$ cat config.mk
export PLATFORM = asap7
export DESIGN_NAME = packet_read_scheduler
export DESIGN_NICKNAME = d
export VERILOG_FILES = /design/src/rtl/packet_read_scheduler.sv
export SDC_FILE = /design/constraint.sdc
export NUM_CORES = 1
export LEC_CHECK = 0
export ABC_AREA = 1
export ABC_CLOCK_PERIOD_IN_PS = 470
export BUFFER_PORTS_ARGS = -buffer_cell BUFx2_ASAP7_75t_R
export CAP_MARGIN = 5
export CORE_ASPECT_RATIO = 1.1
export CORE_MARGIN = 1.2
export CORE_UTILIZATION = 45
export CORNER = TC
export DETAILED_ROUTE_END_ITERATION = 10
export GPL_ROUTABILITY_DRIVEN = 0
export GPL_TIMING_DRIVEN = 0
export HOLD_SLACK_MARGIN = 10.0
export PLACE_DENSITY = 0.79
export SLEW_MARGIN = 10
export SYNTH_ARGS = -nofsm -noshare
export SYNTH_HDL_FRONTEND = slang
export SYNTH_SLANG_ARGS = --single-unit
export TNS_END_PERCENT = 100
$ cat constraint.sdc
# times in ps, capacitances in fF
create_clock -name iclk -period 470 [get_ports iclk]
set_input_delay 23.5 -clock iclk [delete_from_list [all_inputs] [get_ports iclk]]
set_output_delay 23.5 -clock iclk [all_outputs]
set_load 2 [all_outputs]
$ cat src/rtl/packet_read_scheduler.sv
// Round-robin packet read scheduler: shares one TX byte stream between pPORTS packet memories.
// Latency: first TX byte 2 cycles after ogrant rises; TX idle gap 2 cycles (pIFG with ARB_IFG_EN).
// Backpressure: ihold blocks new grants only; a packet in flight always completes. Option macro: ARB_IFG_EN.
module packet_read_scheduler #(
  parameter int pPORTS             = 4,
  parameter int pDATA_WIDTH        = 8,
  parameter int pMAX_PACKET_LENGHT = 1536,
  parameter int pDEPTH_RAM         = 3072,
  parameter int pLEN_W             = 11,
  parameter int pADDR_W            = 12,
  parameter int pIFG               = 12
) (
  input  logic                            iclk,
  input  logic                            i_rst,
  input  logic [pPORTS-1:0]               iempty,
  input  logic [pPORTS*pLEN_W-1:0]        ilen,
  input  logic [pPORTS*pADDR_W-1:0]       iptr,
  input  logic [pPORTS*pDATA_WIDTH-1:0]   ird_data,
  input  logic                            ihold,
  output logic [pADDR_W-1:0]              ord_addr,
  output logic [pPORTS-1:0]               ogrant,
  output logic [pPORTS-1:0]               opop,
  output logic [pDATA_WIDTH-1:0]          otx_d,
  output logic                            otx_dv,
  output logic                            oerr,
  output logic                            obusy
);

  localparam int PW = $clog2(pPORTS);
  // The last GAP cycle also hosts the next grant, so the TX idle gap is GAP_CYC+1 cycles.
`ifdef ARB_IFG_EN
  localparam int GAP_CYC = (pIFG > 1) ? pIFG - 1 : 1;
`else
  localparam int GAP_CYC = 1;
`endif
  localparam int GW = (pIFG > 1) ? $clog2(pIFG) : 1;

  typedef enum logic [1:0] {IDLE, READ, DRAIN, GAP} state_t;

  state_t                 r_state;
  logic [PW-1:0]          r_rr_ptr;
  logic [PW-1:0]          r_sel;
  logic [pLEN_W-1:0]      r_len;
  logic [pLEN_W-1:0]      r_cnt;
  logic [pADDR_W-1:0]     r_addr;
  logic [pPORTS-1:0]      r_grant;
  logic [pPORTS-1:0]      r_pop;
  logic                   r_err;
  logic                   r_addr_vld;
  logic                   r_data_vld;
  logic [pDATA_WIDTH-1:0] r_tx_d;
  logic                   r_tx_dv;
  logic [GW-1:0]          r_gap_cnt;

  logic                   w_req_vld;
  logic [PW-1:0]          w_req_idx;
  logic [pLEN_W-1:0]      w_req_len;
  logic [pADDR_W-1:0]     w_req_ptr;
  logic [PW:0]            w_idx_ext;
  logic [pPORTS-1:0]      w_req_onehot;
  logic                   w_len_bad;
  logic                   w_gap_last;
  logic                   w_can_grant;
  logic [PW-1:0]          w_sel_nxt;
  logic [pADDR_W-1:0]     w_addr_inc;
  logic [pDATA_WIDTH-1:0] w_rd_sel;

  // Round-robin search: first non-empty port from the RR pointer upward, with wrap.
  always_comb begin
    w_req_vld = 1'b0;
    w_req_idx = '0;
    w_req_len = '0;
    w_req_ptr = '0;
    w_idx_ext = '0;
    for (int k = 0; k < pPORTS; k++) begin
      w_idx_ext = {1'b0, r_rr_ptr} + (PW+1)'(k);
      if (w_idx_ext >= (PW+1)'(pPORTS)) w_idx_ext = w_idx_ext - (PW+1)'(pPORTS);
      for (int p = 0; p < pPORTS; p++) begin
        if (!w_req_vld && (w_idx_ext == (PW+1)'(p)) && !iempty[p]) begin
          w_req_vld = 1'b1;
          w_req_idx = PW'(p);
          w_req_len = ilen[p*pLEN_W +: pLEN_W];
          w_req_ptr = iptr[p*pADDR_W +: pADDR_W];
        end
      end
    end
  end

  // Read-data mux for the port currently owning the TX pipeline.
  always_comb begin
    w_rd_sel = '0;
    for (int p = 0; p < pPORTS; p++) begin
      if (r_sel == PW'(p)) w_rd_sel = ird_data[p*pDATA_WIDTH +: pDATA_WIDTH];
    end
  end

  assign w_req_onehot = {{(pPORTS-1){1'b0}}, 1'b1} << w_req_idx;
  assign w_len_bad    = (w_req_len == '0) || (32'(w_req_len) > 32'(pMAX_PACKET_LENGHT));
  assign w_gap_last   = (r_gap_cnt == GW'(GAP_CYC - 1));
  assign w_can_grant  = !ihold && w_req_vld &&
                        ((r_state == IDLE) || ((r_state == GAP) && w_gap_last));
  assign w_sel_nxt    = (r_sel == PW'(pPORTS - 1)) ? '0 : r_sel + 1'b1;
  // Stepping the address by one with wrap equals (base + cnt) mod depth since base < depth.
  assign w_addr_inc   = (r_addr == pADDR_W'(pDEPTH_RAM - 1)) ? '0 : r_addr + 1'b1;

  // Scheduler FSM: grant, address sweep, release pulse, inter-frame gap.
  always_ff @(posedge iclk) begin
    if (i_rst) begin
      r_state    <= IDLE;
      r_rr_ptr   <= '0;
      r_sel      <= '0;
      r_len      <= '0;
      r_cnt      <= '0;
      r_addr     <= '0;
      r_grant    <= '0;
      r_pop      <= '0;
      r_err      <= 1'b0;
      r_addr_vld <= 1'b0;
      r_gap_cnt  <= '0;
    end else begin
      r_pop <= '0;
      r_err <= 1'b0;
      if (w_can_grant) begin
        r_sel   <= w_req_idx;
        r_grant <= w_req_onehot;
        r_len   <= w_req_len;
        r_cnt   <= '0;
        if (w_len_bad) begin
          // Illegal length: release and flag without reading; DRAIN is the release cycle.
          r_pop      <= w_req_onehot;
          r_err      <= 1'b1;
          r_addr_vld <= 1'b0;
          r_state    <= DRAIN;
        end else begin
          r_addr     <= w_req_ptr;
          r_addr_vld <= 1'b1;
          r_state    <= READ;
        end
      end else begin
        case (r_state)
          READ: begin
            if (r_cnt == r_len - 1'b1) begin
              r_pop      <= r_grant;
              r_addr_vld <= 1'b0;
              r_state    <= DRAIN;
            end else begin
              r_cnt  <= r_cnt + 1'b1;
              r_addr <= w_addr_inc;
            end
          end
          DRAIN: begin
            r_grant   <= '0;
            r_rr_ptr  <= w_sel_nxt;
            r_gap_cnt <= '0;
            r_state   <= GAP;
          end
          GAP: begin
            if (w_gap_last) r_state   <= IDLE;
            else            r_gap_cnt <= r_gap_cnt + 1'b1;
          end
          default: r_state <= IDLE;
        endcase
      end
    end
  end

  // TX pipeline: address cycle -> SRAM data cycle -> registered TX byte.
  always_ff @(posedge iclk) begin
    if (i_rst) begin
      r_data_vld <= 1'b0;
      r_tx_dv    <= 1'b0;
      r_tx_d     <= '0;
    end else begin
      r_data_vld <= r_addr_vld;
      r_tx_dv    <= r_data_vld;
      r_tx_d     <= r_data_vld ? w_rd_sel : '0;
    end
  end

  assign ord_addr = r_addr;
  assign ogrant   = r_grant;
  assign opop     = r_pop;
  assign oerr     = r_err;
  assign otx_d    = r_tx_d;
  assign otx_dv   = r_tx_dv;
  assign obusy    = (r_state != IDLE);

endmodule

==> flow_summary.yaml, run 1 <==
cells_and_area:
  diodes: 0
  drive_above_1_share_pct: 44.18
  nFillCells: 968
  syn_to_final_growth_pct: 30.05
  stdcell_area_um2: 113.4
  nets: 1123
  regArea_um2: 18.66
  multi_input_area_um2: 62.26
  postLayoutCoreUtil_pct: 60.13
global_route:
  grt_max_degree: 12
  overflow: 0
  grt.total_usage_pct: 10.83
  grt_pass1_vias: 7323
  grt_pass1_wl_um: 3634
timing:
  finClkSkew_ps: 4.268
  drv_slew: 0
  setup_total_negative_slack_ps: -1311
  relSlewSlack_pct: 73.54
  fmax_ghz: 1.885
  final_min_period_over_clock_period_pct: 112.9
  hold_violations: 0
  worstMarginPinSlew_ps: 84.68
  rsz0062_at_grt: "yes"
  layout_min_cycle_time_ps: 530.5
  finalSetupViolations: 33
  finalWorstSetupSlack_ps: -60.47
cts:
  clock_sinks: 64
  cts_root_buffer: "BUFx4"
  path_clk_slew_ps: 23
  cts_buffers: 9
  cts_max_level: 3
  insertion_delay_ps: 63
  clockBufferDepth: 2
  cts_tree: "done"
placed_design:
  dpl_cell_area_um2: 102.6
  hpwlAfterDp_um: 1809
  port_buffers: 159
route:
  route.detailed.drc: 0
  drt_iter0_drc: 160
  drt_wl_total_um: 2398
  routedWlPerCell_um: 2.176
  antenna_left: 0
  vias_per_cell: 6.982
  vias: 7694
  dr.pass1.iters: 4
synthesis:
  ys_warn_count: 1
  syn-cell-area_um2: 87.17
  synth_top_area_cell: "DFFHQNx1"
  syn_inst: 732
  synth-async-reset-ratio_pct: 0
  ys_types: 41
  synthTopCellsByCount: "INVx1, NOR2x1, DFFHQNx1"
  yosys-top-cells-area: "DFFHQNx1, NOR2x1, NAND3x1, NAND2x1, INVx1"
  yosysTopAreaCellShare_pct: 21.41
  synth_seq_cells: 64
  synth_most_common_cell: "INVx1"
  synth_seq_area_share_pct: 21.41
  syn_nets: 863
  ys.flop_type: "DFFHQNx1"
  avgSynthCellArea_um2: 0.1191
power_and_ir_drop:
  ir_worst_vdd_mv: 3.093
  total_power_uw: 1337
  p_per_area_nw_per_um2: 11800
  p_leak_uw: 0.1028
worst_hold_path:
  min_path_type: "input port to flop"
worst_setup_path:
  worst-path-buf-inv: 4
  arrival_ps: 587
  cp-start-kind: "flop"
  worstPathRequired_ps: 526
  critPathCaptureType: "flop"
  critPathKind: "flop to flop"
  cp_cell_sequence: "BUFx12, NOR2x2, BUFx3, AOI22x1, NAND3x2, NOR2x2, AOI21x1, BUFx3, NAND3x2, NOR2x1, NOR2x1, NAND3x1, NOR2x1, NAND3x1, NOR3x1, OAI21x1, BUFx3, AND3x1, NOR2x1"
  cpPeakStageDelay_ps: 56
  cpMaxStageDelayCell: "DFFHQNx1"
  critPathMaxFanout: 8
  path_delay_family: "simple AND/OR/NAND/NOR gates"
  cpMostUsedCell: "NOR2x1"
die:
  die_y_um: 17.00
  coreArea_um2: 188.5
  initial_core_util_pct: 46.23
  die_area_um2: 266.3
  io_pins: 162
  row_count: 53
  die_w_um: 15.67
status:
  outcome: "finished, violations left"
  violations: "setup timing"
flow_run:
  maxCapViolCount: 0
cells in the final DEF, fill, tap and decap left out, types with 12 or more instances in the layout:
master,n
AND2x2,24
AND3x1,31
AO21x1,33
AO221x1,17
AO22x1,19
AOI21x1,32
AOI22x1,16
BUFx2,209
BUFx3,52
DFFHQNx1,64
INVx1,101
NAND2x1,57
NAND3x1,31
NOR2x1,72
NOR2x2,12
OA21x2,22
OAI21x1,31
OR3x1,15
XOR2x2,28
path summary, 6_finish.rpt:
kind / startpoint / endpoint / cells past startpoint / slack, ps
worst max-delay path: r_rr_ptr[0]$_SDFFE_PP0P_ / r_state[0]$_SDFFE_PP0P_ / 19 / -60
worst min-delay path: ilen[19] / r_len[8]$_SDFFE_PP0P_ / 4 / 13
worst max register to register: r_rr_ptr[0]$_SDFFE_PP0P_ / r_state[0]$_SDFFE_PP0P_ / 19 / -60
worst min register to register: r_addr_vld$_SDFFE_PP0P_ / r_data_vld$_SDFF_PP0_ / 1 / 55
per-stage QoR:
| stage | cells | hold slack (ps) | setup slack [ps] |
|---|---|---|---|
| floorplan | 732 | 42.90 | -59.84 |
| global route | 1102 | 10.85 | -76.86 |
| CTS | 1089 | 11.31 | -53.97 |
| detailed placement | 997 | 56.62 | -132.6 |
| global placement | 997 | 56.99 | -127.6 |
| finish | 1102 | 12.73 | -60.47 |
layout make-up:
cell class | count | share of cell area, %
timing repair buffer | 249 | 16.98
clock buffer | 12 | 1.479
multi-input combinational | 524 | 54.91
sequential | 64 | 16.46
buffer | 24 | 2.199
tap | 106 | 2.726
clock inverter | 3 | 0.2186
inverter | 120 | 5.028
what timing repair did:
| item | CTS | global route |
|---|---|---|
| cloned | 1 | 1 |
| setup endpoints to repair | 48 | 36 |
| hold buffers | 36 | 1 |
| endpoints found under the hold margin | 18 | 1 |
| pin swaps | 44 | 7 |
| setup buffers | 40 | 11 |
| resized for setup | 27 | 3 |
state kept, by name, summed over array words and instances, names as in the netlist:
name	flops
oerr	1
ogrant	4
opop	4
ord_addr	12
otx_d	8
otx_dv	1
r_addr_vld	1
r_cnt	11
r_data_vld	1
r_gap_cnt	4
r_len	11
r_rr_ptr	2
r_sel	2
r_state	2
report_power, final:
| group | internal, uW | switching (uW) | total (uW) |
|---|---|---|---|
| clock | 71.2 | 61.7 | 133 |
| combinational | 426 | 523 | 949 |
| sequential | 228 | 27.0 | 255 |
| total | 725 | 612 | 1340 |
cells by family after synthesis:
kind of cell	after synthesis	synth area share [%]
compound gates	207	28.75
xor+xnor	31	5.703
buf+inv	144	9.199
flops	64	21.41
simple gates	286	34.94
layer usage:
metal | wire length (um) | track usage [%]
M4 | 298 | 3.367
M5 | 113 | 3.259
M7 | 0 | 0
M6 | 0 | 0
M2 | 761 | 21.88
M3 | 1225 | 23.75
worst register-to-register path, stage by stage (launching register included):
cell and delay [ps]:
DFFHQNx1 56, BUFx12 34, NOR2x2 22, BUFx3 25, AOI22x1 17, NAND3x2 31, NOR2x2 20, AOI21x1 35
BUFx3 35, NAND3x2 19, NOR2x1 18, NOR2x1 17, NAND3x1 21, NOR2x1 24, NAND3x1 31, NOR3x1 20
OAI21x1 28, BUFx3 32, AND3x1 28, NOR2x1 10
(Power assumes the default switching activity.)
==> run 2, diff against run 1 <==
- RECOVER_POWER: default -> 50
==> run 2 against run 1 <==
Net effect:
- the run still ends with setup timing unresolved
- first-iteration DRC count is the same
- global-route usage is the same
- sequential share of layout area is essentially flat
- clock power is essentially flat
- setup slack is the same
- highest routed layer unchanged
==> flow_summary.yaml, run 2 (synthesis gave the netlist of run 1 again) <==
timing:
  finalWorstSetupSlack_ps: -60.47
  hold_violations: 0
  fin_hold_ws_ps: 12.73
  layout_min_cycle_time_ps: 530.5
  finClkSkew_ps: 4.268
  rsz0062_at_grt: "yes"
  drv_slew: 0
  worstMarginPinSlew_ps: 84.68
  final_min_period_over_clock_period_pct: 112.9
  finalSetupViolations: 33
  relSlewSlack_pct: 73.54
  fmax_ghz: 1.885
worst_hold_path:
  min_path_cells: 4
  min_to: "r_len[8]$_SDFFE_PP0P_"
  min_path_type: "input port to flop"
  hp-start: "ilen[19]"
cts:
  insertion_delay_ps: 63
  clock_sinks: 64
  cts_buffers: 9
  cts_tree: "done"
  cts_max_level: 3
  path_clk_slew_ps: 23
  cts_root_buffer: "BUFx4"
  clockBufferDepth: 2
power_and_ir_drop:
  clockPowerShare_pct: 9.9
  seq_power_share_pct: 19.0
  total_power_uw: 1336
  switching_share_pct: 45.72
  ir_worst_vdd_mv: 3.043
  p_leak_uw: 0.1026
  netSwitchingPower_uw: 610.8
  power_frac_comb_pct: 71.0
  p_per_area_nw_per_um2: 11790
  p_int_uw: 725.2
route:
  routedWlPerCell_um: 2.176
  vias: 7694
  drt_iter0_drc: 160
  route.detailed.drc: 0
  drt_wl_total_um: 2398
  dr.pass1.iters: 4
  vias_per_cell: 6.982
  antenna_left: 0
die:
  coreArea_um2: 188.5
  die_w_um: 15.67
  die_y_um: 17.00
  die_area_um2: 266.3
  io_pins: 162
  initial_core_util_pct: 46.23
  row_count: 53
global_route:
  overflow: 0
  grt_max_degree: 12
  grt_pass1_vias: 7323
  use_m3_pct: 23.75
  grt_pass1_wl_um: 3634
  m2_usage_pct: 21.88
  m4_usage_pct: 3.367
  grt.total_usage_pct: 10.83
  grt_busiest_layer: "M3"
worst_setup_path:
  critPathMaxFanout: 8
  crit-reg2reg-launch: "r_rr_ptr[0]$_SDFFE_PP0P_"
  worstPathRequired_ps: 526
  critPathKind: "flop to flop"
  critPathCaptureType: "flop"
  reg2reg_depth: 19
  arrival_ps: 587
  cp-start-kind: "flop"
  worst_r2r_endpoint: "r_state[0]$_SDFFE_PP0P_"
  r2r_slack_ps: -60
cells_and_area:
  diodes: 0
  nFillCells: 972
  nets: 1123
  syn_to_final_growth_pct: 29.99
  regArea_um2: 18.66
  final_cell_mix: "BUFx2, INVx1, NOR2x1"
  multi_input_area_um2: 62.26
  drive_above_1_share_pct: 43.78
  largest_reg_flops: 12
  layout.cells.most_common: "BUFx2"
flow_run:
  maxCapViolCount: 0
status:
  outcome: "finished, violations left"
  violations: "setup timing"
placed_design:
  port_buffers: 159
  hpwlAfterDp_um: 1809
## run 2: cell types whose count changed in the layout (fill, tap and decap cells not counted)
cell / previous run / this run
INVx1: 101 / 105
INVx2: 11 / 7
## run 2: area by class of cell
type / count / share of cell area, %
plain buffers: 24 / 2.200
inverters: 120 / 4.979
multi-input cells: 524 / 54.94
well taps: 106 / 2.728
flip-flops and latches: 64 / 16.47
clock buffers: 12 / 1.480
clock inverters: 3 / 0.2187
repair buffers: 249 / 16.98
## run 2: repair_timing
item / in CTS / in global routing
resized for setup: 27 / 3
pin swaps: 44 / 7
setup buffers: 40 / 11
endpoints found under the setup margin: 48 / 36
endpoints found under the hold margin: 18 / 1
cloned: 1 / 1
hold buffers: 36 / 1
## run 2: worst max path at each step
| stage | depth (start not counted) | slack, ps | from | to |
|---|---|---|---|---|
| finish | 19 | -60 | r_rr_ptr[0]$_SDFFE_PP0P_ | r_state[0]$_SDFFE_PP0P_ |
| global route | 19 | -77 | r_rr_ptr[1]$_SDFFE_PP0P_ | ord_addr[2]$_SDFFE_PP0P_ |
| CTS | 20 | -54 | r_rr_ptr[0]$_SDFFE_PP0P_ | ord_addr[11]$_SDFFE_PP0P_ |
| detailed placement | 20 | -133 | r_rr_ptr[0]$_SDFFE_PP0P_ | ord_addr[4]$_SDFFE_PP0P_ |
| global placement | 20 | -128 | r_rr_ptr[0]$_SDFFE_PP0P_ | ord_addr[4]$_SDFFE_PP0P_ |
| floorplan | 18 | -60 | r_rr_ptr[0]$_SDFFE_PP0P_ | ord_addr[11]$_SDFFE_PP0P_ |
## run 2: power by group through the flow
stage	sequential, uW	clock [uW]	combinational, uW
after global routing	257	139	987
after detailed placement	264	0	835
final	254	133	949
after floorplan	261	0	711
after global placement	264	0	828
after CTS	256	134	920
## run 2: stage by stage
step	instances	setup slack, ps	area [um^2]	utilization (%)	setup TNS [ps]
after floorplan	732	-59.84	87.93	-	-958.1
after global placement	997	-127.6	102.6	54.42	-3580
after detailed placement	997	-132.6	102.6	54.42	-3804
after CTS	1089	-53.97	112.2	59.50	-993.8
after global routing	1102	-77.13	113.3	60.10	-1834
final	1102	-60.47	113.3	60.10	-1311
## run 2: worst max-delay path, cell delays in order (launching register included)
cell	delay, ps
DFFHQNx1	56
BUFx12	34
NOR2x2	21
BUFx3	24
AOI22x1	17
NAND3x2	31
NOR2x2	19
AOI21x1	35
BUFx3	34
NAND3x2	18
NOR2x1	17
NOR2x1	17
NAND3x1	21
NOR2x1	24
NAND3x1	31
NOR3x1	20
OAI21x1	28
BUFx3	32
AND3x1	28
NOR2x1	10
## run 2: per-layer routing
layer / vias up / routed length (um)
M1: 3002 / -
M2: 4001 / 761
M3: 570 / 1225
M4: 121 / 298
M5: 0 / 113
M6: 0 / 0
M7: - / 0
